[config.mk]
export PLATFORM = ihp-sg13g2
export DESIGN_NAME = instr_fetch_unit
export DESIGN_NICKNAME = d
export VERILOG_FILES = /design/src/rtl/instr_fetch_unit.sv
export SDC_FILE = /design/constraint.sdc
export NUM_CORES = 1
export LEC_CHECK = 0
export ABC_AREA = 1
export BUFFER_PORTS_ARGS = -buffer_cell sg13g2_buf_2
export CAP_MARGIN = 20
export CORE_AREA = 20 20 167 170
export CTS_CLUSTER_DIAMETER = 120
export DETAILED_ROUTE_END_ITERATION = 12
export DIE_AREA = 0 0 187 190
export PLACE_DENSITY_LB_ADDON = 0.25
export SLEW_MARGIN = 20
export SYNTH_ARGS = -nofsm -noshare
export SYNTH_HDL_FRONTEND = slang
export SYNTH_SLANG_ARGS = --single-unit
[constraint.sdc]
create_clock -name clk -period 5.13 [get_ports clk]
set_input_delay 0.7695 -clock clk [delete_from_list [all_inputs] [get_ports clk]]
set_output_delay 0.7695 -clock clk [all_outputs]
set_load 0.01 [all_outputs]
[src/rtl/instr_fetch_unit.sv]
// Fetch stage: holds the PC, fetches one instruction word per req/ack handshake
// and presents it to decode until the consumer releases it.
module instr_fetch_unit #(
    parameter logic [31:0] RESET_PC = 32'h0000_0000
) (
    input  logic        clk,
    input  logic        rst_n,
    output logic        imem_req,
    output logic [31:0] imem_addr,
    input  logic        imem_ack,
    input  logic [31:0] imem_rdata,
    input  logic        stall,
    input  logic        branch_taken,
    input  logic        jmp,
    output logic [31:0] instr,
    output logic [5:0]  opcode,
    output logic [5:0]  funct,
    output logic [31:0] pc,
    output logic [31:0] pc_plus4,
    output logic        instr_valid
);

    typedef enum logic [1:0] {
        IDLE  = 2'd0,
        REQ   = 2'd1,
        WAIT  = 2'd2,
        ISSUE = 2'd3
    } state_t;

    state_t      state_r;
    logic [31:0] pc_r;
    logic [31:0] instr_r;
    logic        req_r;
    logic        valid_r;
    logic [31:0] pcPlus4_s;
    logic [31:0] branchOff_s;
    logic [31:0] nextPc_s;

    assign pcPlus4_s   = pc_r + 32'd4;
    assign branchOff_s = {{14{instr_r[15]}}, instr_r[15:0], 2'b00};

    // Next-PC select; jump outranks a taken branch
    always_comb begin
        nextPc_s = pcPlus4_s;
        if (jmp) begin
            nextPc_s = {pcPlus4_s[31:28], instr_r[25:0], 2'b00};
        end else if (branch_taken) begin
            nextPc_s = pcPlus4_s + branchOff_s;
        end else begin
            nextPc_s = pcPlus4_s;
        end
    end

    // Fetch FSM; imem_req is registered so it is high exactly for the REQ cycle
    always_ff @(posedge clk or negedge rst_n) begin
        if (!rst_n) begin
            state_r <= IDLE;
            pc_r    <= RESET_PC;
            instr_r <= 32'h0000_0000;
            req_r   <= 1'b0;
            valid_r <= 1'b0;
        end else begin
            case (state_r)
                IDLE: begin
                    state_r <= REQ;
                    req_r   <= 1'b1;
                end
                REQ: begin
                    state_r <= WAIT;
                    req_r   <= 1'b0;
                end
                WAIT: begin
                    // Acks are only honoured here, so a stale response after reset is dropped
                    if (imem_ack) begin
                        instr_r <= imem_rdata;
                        valid_r <= 1'b1;
                        state_r <= ISSUE;
                    end else begin
                        state_r <= WAIT;
                    end
                end
                ISSUE: begin
                    if (!stall) begin
                        pc_r    <= nextPc_s;
                        valid_r <= 1'b0;
                        req_r   <= 1'b1;
                        state_r <= REQ;
                    end else begin
                        state_r <= ISSUE;
                    end
                end
                default: begin
                    state_r <= IDLE;
                    req_r   <= 1'b0;
                    valid_r <= 1'b0;
                end
            endcase
        end
    end

    assign imem_req    = req_r;
    assign imem_addr   = pc_r;
    assign instr       = instr_r;
    assign opcode      = instr_r[31:26];
    assign funct       = instr_r[5:0];
    assign pc          = pc_r;
    assign pc_plus4    = pcPlus4_s;
    assign instr_valid = valid_r;

endmodule

* Yosys cells after proc, flatten, opt, wreduce, memory -nomap -nowiden *
Cells that the tools add are included.

storage, ports and cells
  register bits = 68
  latch bits = 0
  memory bits (writable) = 0
  ROM bits = 0
  bits of input ports = 38
  output and inout bits = 142
  word-level logic and storage cells = 30
  memories kept = 0

operators by class
  $add $sub $neg = 2
  multipliers = 0
  divide/modulo/power cells = 0
  magnitude comparators = 0
  equal/unequal tests = 5
  shifts and indexed selects = 0
  muxes and demuxes = 10
  bitwise logic cells = 1
  reduce and logical (&&, ||, !) cells = 7

operators with widths
  kind                   count
  $mux 32                2
  $add 32x3->32 const B  1
  $add 32x32->32         1
  $pmux 2 s4             1
  $reduce_and 2->1       3
  $eq 2x2->1 const B     2
  $mux 1                 4
  $ne 2x2->1 const B     2
  $pmux 1 s3             1
  $reduce_and 3->1       1
  $reduce_bool 3->1      1
  $eq 2x1->1 const B     1
  $logic_not 2->1        1
  $mux 2                 1
  $pmux 1 s2             1
  $reduce_bool 2->1      1
  $not 1->1              1

* Logic depth before layout (Yosys ltp) *
Gate-level depths: netlist of run 1.

  depth in word-level cells = 4
  mapped depth = 35

* Worst setup path before layout of run 1 *
OpenSTA, ideal clock, no wires.

  kind = reg-to-output
  from = register pc_r[2] (netlist: imem_addr[2])
  to = output port pc_plus4[31]
  arrival = 2.589 ns
  path slack = 1.772 ns
  stages on the path, launching flop included = 21
  buffers on the path = 3
  path through = dfrbpq_1 buf_8 nand2_2 nor3_2 nand4_1 nor3_2 nand3_1 buf_4 nor3_2 nand4_1 nor3_2 nand3_1 buf_4 nor3_2 nand3_1 inv_2 nand3_1 nor2_2 nand3_1 xor2_1 inv_1

between the ends
  longest elaborated chain between the ends = 1

ends and longest elaborated chain
  item                      line  text
  start: declaration        31    logic [31:0] pc_r;
  start signal: assignment  84    pc_r <= nextPc_s;
  $add 32x3->32             39    assign pcPlus4_s = pc_r + 32'd4;
  end: declaration          19    output logic [31:0] pc_plus4,

Every way passes these cells.

* Final worst setup path of run 1 *
Same ends and word-level chain as after synthesis.

==> results.json, run 1 <==
{
  "status": "complete, but fails checks",
  "violations": "fanout limit",
  "core_mm2": 0.0210,
  "dr_wl_metal3_um": 10200,
  "antenna_found_initial": 0,
  "first_pass_iters": 4,
  "cts_buffers": 17,
  "seqCellArea_mm2": 0.00323,
  "stdcell_area_mm2": 0.0106,
  "seq_power_share_pct": 33.8,
  "yosys.area.top_type": "dfrbpq_1",
  "start_kind": "register",
  "tns_ns": 0,
  "synthTopCellsByArea": "dfrbpq_1 (38%), nand2_1 (7.7%), nor2_1 (6.2%), buf_1 (5.7%), inv_1 (5.5%)",
  "syn_to_final_growth_pct": 25.1,
  "cts_setup_buffers": 0,
  "boundaryPins": 180,
  "dp_worst_setup_slack_ns": 0.962,
  "fin_util_pct": 50.3,
  "synth_ff_type": "dfrbpq_1",
  "powerDensity_mw_per_mm2": 334,
  "switchingPower_w": 0.00133,
  "synth_seq_cells": 66,
  "syn_area_mm2": 0.00846,
  "hp-class": "register to register",
  "grt_overflow": 0,
  "die_width_um": 187,
  "cp.arrival_ns": 3.68,
  "start_util_pct": 40.2,
  "wl_um": 22300,
  "rsz0062_at_grt": "no",
  "clkPwrFrac_pct": 19.2,
  "worst_pin_slew_ns": 0.484,
  "comb_power_share_pct": 47.1,
  "dp_hpwl_um": 18400,
  "ir_drop_uv": 3010,
  "ys_seq_area_share_pct": 38.2,
  "setup_viol": 0,
  "grt_max_degree": 17,
  "wire_per_inst_um": 26.9,
  "clk_pin_slew_ns": 0.03,
  "grt_first_pass_wirelength_um": 33500,
  "port_buffers": 173,
  "cpPeakStageDelay_ns": 0.29,
  "insertion_delay_ns": 0.30,
  "crit_path_max_fanout": 8,
  "cts-resized-gates": 0,
  "initialDrtViolationCount": 262,
  "grtUsageTotal_pct": 8.39,
  "vias_per_cell": 5.70,
  "cts_tree": "built",
  "yosysMostFrequentCell": "nand2_1",
  "die_y_um": 190,
  "drcViolationCount": 0,
  "synth_common_cells": "nand2_1 (90), inv_1 (85), nor2_1 (72)",
  "crit_buf_inv": 3,
  "antennaDiodeCount": 0,
  "hold_buffers": 0,
  "wl_metal4_um": 264,
  "design.die.area_mm2": 0.0355,
  "maxSlewViolCount": 0,
  "tap-cell-count": 0,
  "multi_input_area_mm2": 0.00416,
  "slew_headroom_pct": 80.7,
  "htreeDepth": 4,
  "crit_chain": "nand2_2 -> nor3_2 -> nand4_1 -> nor3_2 -> nand3_1 -> nor3_2 -> nand4_1 -> nor3_2 -> nand3_1 -> nor3_2 -> nand3_1 -> inv_2 -> nand3_1 -> nor2_2 -> nand3_1 -> xor2_1 -> inv_1 -> buf_2",
  "antenna_left": 0,
  "gp_congestion": 0.558,
  "metal2_length_um": 11800,
  "final_layout_size_suffix_gt1_share_pct": 25.0,
  "vias": 4721,
  "crit_family": "simple AND/OR/NAND/NOR gates",
  "period_minus_slack_ns": 4.45,
  "fin_crit_sh_pct": 86.8,
  "syn_avg_cell_area_um2": 12.9,
  "grt_pass1_vias": 4856,
  "leakagePower_nw": 712,
  "fin_nets": 854,
  "switching_share_pct": 37.8,
  "end_kind": "primary output",
  "critPathSlowestCell": "nand4_1",
  "clockRootBuffer": "buf_8",
  "cts_buffer_depth": 2,
  "cap_violations": 0,
  "fin_skew_ns": 0.00387,
  "synth_cell_types": 31,
  "clkSinkCount": 66,
  "synth_top_area_share_pct": 38.2,
  "yosys_warnings": 1,
  "fin_ws_ns": 0.678,
  "place_area_mm2": 0.00976,
  "drv_fanout": 1,
  "fp-row-count": 38,
  "fillCellCount": 1275,
  "syn_inst": 654,
  "maxClockFrequency_mhz": 225,
  "hold_viol": 0,
  "crit_type": "register to primary output",
  "hold_slack_ns": 0.306,
  "worstPathRequired_ns": 4.36,
  "p_int_w": 0.00220
}
[state kept, by name, summed over array words and instances, names as in the netlist]
signal and cells:
imem_addr 30, imem_req 1, instr 32, instr_valid 1, state_r 2
[power groups by stage]
stage	registers [W]	clock network, W	logic (W)
global route	0.00123	0.000706	0.00185
global placement	0.00119	0	0.00164
detailed placement	0.00120	0	0.00167
CTS	0.00120	0.000685	0.00168
finish	0.00119	0.000677	0.00166
floorplan	0.00120	0	0.00106
[placed cells by master (no fill, tap or decap)]
master	instances
a22oi_1	22
xor2_1	5
nand2_2	7
inv_1	99
nor2b_1	4
nor2b_2	1
inv_4	1
nor3_1	6
nand2_1	90
buf_2	173
nand2b_1	11
tielo	6
buf_1	38
xnor2_1	31
o21ai_1	31
nand4_1	6
inv_2	1
and2_1	4
mux2_1	16
a21o_1	6
or2_1	2
a221oi_1	16
nand3_1	33
nor2_2	2
nor3_2	5
a21oi_1	51
dfrbpq_1	66
nor4_1	1
buf_16	16
buf_8	1
nor2_1	72
nand3b_1	5
[final timing paths]
path                            depth (start not counted)                     start                        end  slack (ns)
worst min-delay path                                    2      imem_req$_DFFE_PN0P_       imem_req$_DFFE_PN0P_        0.31
worst min register to register                          2      imem_req$_DFFE_PN0P_       imem_req$_DFFE_PN0P_        0.31
worst max register to register                         23  imem_addr[2]$_DFFE_PN0P_  imem_addr[31]$_DFFE_PN0P_        1.19
max in group asynchronous                               4                     rst_n  imem_addr[20]$_DFFE_PN0P_        3.68
min in group asynchronous                               1                     rst_n       state_r[0]$_DFF_PN0_        0.68
worst max-delay path                                   18  imem_addr[2]$_DFFE_PN0P_               pc_plus4[31]        0.68
[per-stage QoR]
| stage | total power [W] | std cells |
|---|---|---|
| after floorplan | 0.00226 | 659 |
| after global placement | 0.00282 | 797 |
| after detailed placement | 0.00287 | 797 |
| after CTS | 0.00356 | 828 |
| after global routing | 0.00378 | 828 |
| final | 0.00353 | 828 |
[layer usage]
layer	vias up	share of wire [%]	track usage, %
Metal1	2481	-	-
Metal2	2182	53	20.5
Metal3	58	46	13.7
Metal4	0	1.2	0
Metal5	-	0	0
[cells by family after synthesis]
group,after synthesis,synth area share [%]
AO/OA/AOI/OAI,126,15.3
XOR/XNOR,36,6.18
buffers and inverters,160,12.6
flip-flops,66,38.2
multiplexers,16,3.43
other,1,0.0858
AND/OR/NAND/NOR,249,24.3
[area by class of cell]
type | instances | area share, %
multi-input combinational | 427 | 39.3
timing repair buffer | 211 | 17.4
clock inverter | 14 | 0.720
sequential | 66 | 30.5
clock buffer | 17 | 7.08
tie | 6 | 0.411
inverter | 87 | 4.54
[worst register-to-register path: stages (launching register included)]
cell and delay [ns]:
dfrbpq_1 0.27, nand2_2 0.09, nor3_2 0.10, nand4_1 0.28, nor3_2 0.24, nand3_1 0.28
nor3_2 0.17, nand4_1 0.29, nor3_2 0.21, nand3_1 0.26, nor3_2 0.22, nand3_1 0.25
xnor2_1 0.28, xnor2_1 0.23, nor2_2 0.08, nand2_2 0.04, nand2_2 0.07, nand2_2 0.06
nand3_1 0.08, a21oi_1 0.11, nand2_1 0.07, nand2_1 0.04, nand3_1 0.07, nand2_1 0.04
(Power assumes the default switching activity.)
==> run 2, diff against run 1 <==
--- a/config.mk
+++ b/config.mk
@@ -8,10 +8,10 @@
 export ABC_AREA = 1
 export BUFFER_PORTS_ARGS = -buffer_cell sg13g2_buf_2
 export CAP_MARGIN = 20
-export CORE_AREA = 20 20 167 170
+export CORE_AREA = 20 20 184 155
 export CTS_CLUSTER_DIAMETER = 120
 export DETAILED_ROUTE_END_ITERATION = 12
-export DIE_AREA = 0 0 187 190
+export DIE_AREA = 0 0 204 175
 export PLACE_DENSITY_LB_ADDON = 0.25
 export SLEW_MARGIN = 20
 export SYNTH_ARGS = -nofsm -noshare
==> run 2 against run 1 <==
  * The flow still finishes with violations (fanout limit)
  * Clock skew about the same
  * Routed wire length increased by 1.2%
  * Final area increased by 0.27%
  * Sequential power about the same
  * Critical path type unchanged
  * Largest power group unchanged
  * Highest routed layer unchanged
==> results.json, run 2 (synthesis gave the netlist of run 1 again) <==
{
  "status": "complete, but fails checks",
  "violations": "fanout limit",
  "cts_tree": "built",
  "maxClockFrequency_mhz": 219,
  "end_kind": "primary output",
  "hold_buffers": 0,
  "clk_pin_slew_ns": 0.03,
  "drv_fanout": 1,
  "tap-cell-count": 0,
  "vias": 4792,
  "fillCellCount": 1311,
  "vias_per_cell": 5.76,
  "start_kind": "register",
  "grt_first_pass_wirelength_um": 34100,
  "seqCellArea_mm2": 0.00323,
  "powerDensity_mw_per_mm2": 334,
  "worst_pin_slew_ns": 0.730,
  "regToRegSetupSlack_ns": 1.03,
  "grt_max_degree": 17,
  "final_layout_size_suffix_gt1_share_pct": 24.9,
  "port_buffers": 173,
  "design.die.area_mm2": 0.0357,
  "cts_buffers": 17,
  "wire_per_inst_um": 27.1,
  "crit_path_max_fanout": 8,
  "largest_reg_flops": 32,
  "slew_headroom_pct": 70.9,
  "wl_um": 22600,
  "antenna_found_initial": 0,
  "hold_start": "instr_valid$_DFFE_PN0P_",
  "clkSinkCount": 66,
  "grtUsagemetal3_pct": 14.6,
  "die_width_um": 204,
  "dp_hpwl_um": 18800,
  "metal2_length_um": 11000,
  "fp-row-count": 35,
  "cts_setup_buffers": 0,
  "tns_ns": 0,
  "worstPathRequired_ns": 4.36,
  "first_pass_iters": 4,
  "cap_violations": 0,
  "dp_worst_setup_slack_ns": 0.890,
  "rr_startpoint": "imem_addr[2]$_DFFE_PN0P_",
  "wl_metal4_um": 616,
  "clockRootBuffer": "buf_8",
  "start_util_pct": 39.1,
  "initialDrtViolationCount": 310,
  "crit_type": "register to primary output",
  "final_cell_mix": "buf_2 (173), inv_1 (99), nand2_1 (90)",
  "ir_drop_uv": 3970,
  "boundaryPins": 180,
  "cts_buffer_depth": 2,
  "fin_crit_sh_pct": 89.1,
  "cts-resized-gates": 0,
  "grtUsageTotal_pct": 8.38,
  "multi_input_area_mm2": 0.00416,
  "drcViolationCount": 0,
  "setup_viol": 0,
  "fin_ws_ns": 0.559,
  "dr_wl_metal3_um": 11000,
  "core_mm2": 0.0217,
  "fin_skew_ns": 0.00397,
  "hp-class": "register to register",
  "cp.arrival_ns": 3.80,
  "gp_congestion": 0.585,
  "use_metal2_pct": 19.1,
  "use_metal4_pct": 0.260,
  "grt_pass1_vias": 4998,
  "grt_busiest_layer": "Metal2",
  "grt_overflow": 0,
  "leakagePower_nw": 751,
  "antennaDiodeCount": 0,
  "hold-path-endpoint": "instr_valid$_DFFE_PN0P_",
  "period_minus_slack_ns": 4.57,
  "layout_commonest_cell": "buf_2",
  "r2r_end": "imem_addr[30]$_DFFE_PN0P_",
  "maxSlewViolCount": 0,
  "antenna_left": 0,
  "fin_nets": 858,
  "r2r_cells": 23,
  "syn_to_final_growth_pct": 25.5,
  "die_y_um": 175,
  "htreeDepth": 4,
  "insertion_delay_ns": 0.30,
  "hold_viol": 0,
  "rsz0062_at_grt": "no",
  "holdPathStages": 2
}
[run 2: cell count changes in the layout (fill, tap and decap cells not counted), sizes merged]
cell,previous run,this run
buf,228,232
[run 2: worst max path at each step]
stage | startpoint | end | slack [ns]
finish | imem_addr[2]$_DFFE_PN0P_ | pc_plus4[31] | 0.56
global route | imem_addr[2]$_DFFE_PN0P_ | pc_plus4[31] | 0.16
CTS | imem_addr[2]$_DFFE_PN0P_ | pc_plus4[31] | 0.56
detailed placement | imem_addr[2]$_DFFE_PN0P_ | pc_plus4[31] | 0.89
global placement | imem_addr[2]$_DFFE_PN0P_ | pc_plus4[31] | 1.10
floorplan | imem_addr[2]$_DFFE_PN0P_ | pc_plus4[31] | 1.77
[run 2: final cells by class]
cell class / count / area share, %
clock inverters: 14 / 0.718
inverters: 87 / 4.53
multi-input cells: 427 / 39.2
repair buffers: 215 / 17.7
clock buffers: 17 / 7.06
tie cells: 6 / 0.410
flip-flops and latches: 66 / 30.5
[run 2: metrics by stage]
step           cell area (um^2)  power [W]  instances  hold WS [ns]  util [%]
6_report                  10600    0.00354        832         0.300      49.0
5_1_grt                   10600    0.00378        832         0.333      49.0
4_1_cts                   10600    0.00356        832         0.306      49.0
3_5_place_dp               9790    0.00287        801         0.297      45.2
3_3_place_gp               9790    0.00283        801         0.287      45.2
2_1_floorplan              8500    0.00226        659         0.298         -
[run 2: worst max-delay path: stages, from the launching register on]
cell      delay, ns
dfrbpq_1       0.27
nand2_2        0.09
nor3_2         0.12
nand4_1        0.27
nor3_2         0.26
nand3_1        0.33
nor3_2         0.18
nand4_1        0.29
nor3_2         0.21
nand3_1        0.25
nor3_2         0.22
nand3_1        0.28
inv_2          0.06
nand3_1        0.13
nor2_2         0.12
nand3_1        0.14
xor2_1         0.13
inv_1          0.06
buf_2          0.10
[run 2: layer usage]
metal | up-vias | part of all wire (%)
Metal4 | 0 | 2.7
Metal3 | 99 | 49
Metal5 | - | 0
Metal2 | 2214 | 49
Metal1 | 2479 | -
[run 2: power breakdown]
| group | total, W | internal [W] | switching, W |
|---|---|---|---|
| Clock | 0.000673 | 0.000474 | 0.000198 |
| Combinational | 0.00168 | 0.000692 | 0.000986 |
| Sequential | 0.00119 | 0.00103 | 0.000156 |
==> run 3, diff against run 2 <==
--- a/config.mk
+++ b/config.mk
@@ -8,6 +8,8 @@
 export ABC_AREA = 1
 export BUFFER_PORTS_ARGS = -buffer_cell sg13g2_buf_2
 export CAP_MARGIN = 20
+export CELL_PAD_IN_SITES_DETAIL_PLACEMENT = 0
+export CELL_PAD_IN_SITES_GLOBAL_PLACEMENT = 1
 export CORE_AREA = 20 20 184 155
 export CTS_CLUSTER_DIAMETER = 120
 export DETAILED_ROUTE_END_ITERATION = 12
==> constraint.sdc (replaced) <==
create_clock -name clk -period 5.13 [get_ports clk]
set_input_delay 0.7695 -clock clk [delete_from_list [all_inputs] [get_ports clk]]
set_output_delay 0.7695 -clock clk [all_outputs]
set_load 0.1 [all_outputs]
==> run 3 against run 2 <==
  * The flow still finishes with violations (fanout limit)
  * Via count down 2.8%
  * First-iteration DRC count down 32%
  * Non-clock buffer count down 1
  * Setup slack worse by 0.091 ns
  * Hold slack about the same
  * Sequential power about the same
  * Routed wire length down 2.5%
  * Flip-flop and latch count unchanged
  * Clock-buffer cell count unchanged
  * Sequential share of layout area about the same
  * Clock skew down 0.0019 ns
  * Register-to-register slack better by 0.07 ns
  * Critical path type unchanged
  * Largest cell class unchanged
==> results.json, run 3 (synthesis gave the netlist of run 1 again) <==
{
  "fin_util_pct": 49.0,
  "syn_to_final_growth_pct": 25.4,
  "start_kind": "register",
  "wire_per_inst_um": 26.5,
  "die_width_um": 204,
  "clockRootBuffer": "buf_8",
  "initialDrtViolationCount": 212,
  "period_minus_slack_ns": 4.66,
  "largest_reg_flops": 32,
  "antenna_left": 0,
  "cp.arrival_ns": 3.89,
  "hold_buffers": 0,
  "stdcell_area_mm2": 0.0106,
  "dr_wl_metal3_um": 10700,
  "layout_commonest_cell": "buf_2",
  "antenna_found_initial": 0,
  "final_layout_size_suffix_gt1_share_pct": 24.9,
  "cts_buffer_depth": 2,
  "ir_drop_uv": 6020,
  "cts-resized-gates": 0,
  "end_kind": "primary output",
  "tns_ns": 0,
  "leakagePower_nw": 750,
  "grt_first_pass_wirelength_um": 33800,
  "status": "complete, but fails checks",
  "boundaryPins": 180,
  "drcViolationCount": 0,
  "wl_metal4_um": 266,
  "fp-row-count": 35,
  "drv_fanout": 1,
  "violations": "fanout limit",
  "grt_overflow": 0,
  "place_area_mm2": 0.00978,
  "start_util_pct": 39.1,
  "worst_pin_slew_ns": 0.351,
  "grt_pass1_vias": 5021,
  "vias_per_cell": 5.60,
  "cpPeakStageDelay_ns": 0.30,
  "powerDensity_mw_per_mm2": 491,
  "cts_buffers": 17,
  "critPathSlowestCell": "nand3_1",
  "die_y_um": 175,
  "clkSinkCount": 66,
  "core_mm2": 0.0217,
  "cap_violations": 0,
  "hold_viol": 0,
  "clk_pin_slew_ns": 0.03,
  "hp-class": "register to register",
  "fin_skew_ns": 0.00202,
  "cts_tree": "built",
  "gp_congestion": 0.564,
  "metal2_length_um": 11100,
  "dp_hpwl_um": 18500,
  "crit_path_max_fanout": 8,
  "rsz0062_at_grt": "no",
  "worstPathRequired_ns": 4.36,
  "cts_setup_buffers": 0,
  "crit_chain": "nand2_2 -> nor3_2 -> nand4_1 -> nor3_2 -> nand3_1 -> nor3_2 -> nand4_1 -> nor3_2 -> nand3_1 -> nor3_2 -> nand3_1 -> inv_2 -> nand3_1 -> nor2_2 -> nand3_1 -> xor2_1 -> inv_1 -> buf_2",
  "design.die.area_mm2": 0.0357,
  "fin_crit_sh_pct": 90.9,
  "maxClockFrequency_mhz": 215,
  "final_cell_mix": "buf_2 (173), inv_1 (99), nand2_1 (90)",
  "maxSlewViolCount": 0,
  "insertion_delay_ns": 0.29,
  "htreeDepth": 4,
  "vias": 4657,
  "setup_viol": 0,
  "tap-cell-count": 0,
  "grtUsageTotal_pct": 8.27,
  "wl_um": 22000,
  "slew_headroom_pct": 86.0,
  "port_buffers": 173,
  "crit_type": "register to primary output",
  "fin_nets": 857,
  "antennaDiodeCount": 0,
  "first_pass_iters": 4,
  "grt_max_degree": 17
}
## run 3: path summary, 6_finish.rpt
check | slack (ns) | cells past startpoint | endpoint | from
worst min-delay path | 0.30 | 2 | instr_valid$_DFFE_PN0P_ | instr_valid$_DFFE_PN0P_
max in group asynchronous | 3.30 | 6 | imem_addr[15]$_DFFE_PN0P_ | rst_n
worst max-delay path | 0.47 | 18 | pc_plus4[31] | imem_addr[2]$_DFFE_PN0P_
min in group asynchronous | 0.67 | 1 | instr[28]$_DFFE_PN0P_ | rst_n
worst min register to register | 0.30 | 2 | instr_valid$_DFFE_PN0P_ | instr_valid$_DFFE_PN0P_
worst max register to register | 1.10 | 23 | imem_addr[31]$_DFFE_PN0P_ | imem_addr[2]$_DFFE_PN0P_
## run 3: per-stage QoR
stage	cells	setup slack [ns]	hold WS, ns	total power (W)
6_report	831	0.469	0.300	0.00521
3_5_place_dp	800	0.784	0.293	0.00455
4_1_cts	831	0.442	0.303	0.00525
2_1_floorplan	659	0.825	0.323	0.00394
5_1_grt	831	0.0486	0.330	0.00547
3_3_place_gp	800	0.950	0.291	0.00454
## run 3: layout make-up
cell class / instances / area, um^2
Timing Repair Buffer: 214 / 1870
Fill cell: 1331 / 11000
Inverter: 87 / 481
Tie cell: 6 / 43.5
Sequential cell: 66 / 3230
Multi-Input combinational cell: 427 / 4160
Clock buffer: 17 / 749
Clock inverter: 14 / 76.2
## run 3: worst max-delay path: cells and delay by family (launching register included)
kind | cells | cell delay [ns]
xor gates and xnor gates | 1 | 0.14
buffers and inverters | 3 | 0.34
DFF | 1 | 0.27
and+or+nand+nor | 14 | 2.87
## run 3: power by group
| group | total, W | internal (W) | switching (W) |
|---|---|---|---|
| combinational | 0.00334 | 0.000710 | 0.00263 |
| sequential | 0.00119 | 0.00103 | 0.000156 |
| clock | 0.000674 | 0.000474 | 0.000199 |
## run 3: routing by layer
layer	global-route usage (%)	share of wire (%)	vias to the layer above
Metal1	-	-	2486
Metal2	19.0	50	2110
Metal3	14.6	48	61
Metal4	0.0124	1.2	0
Metal5	0	0	-
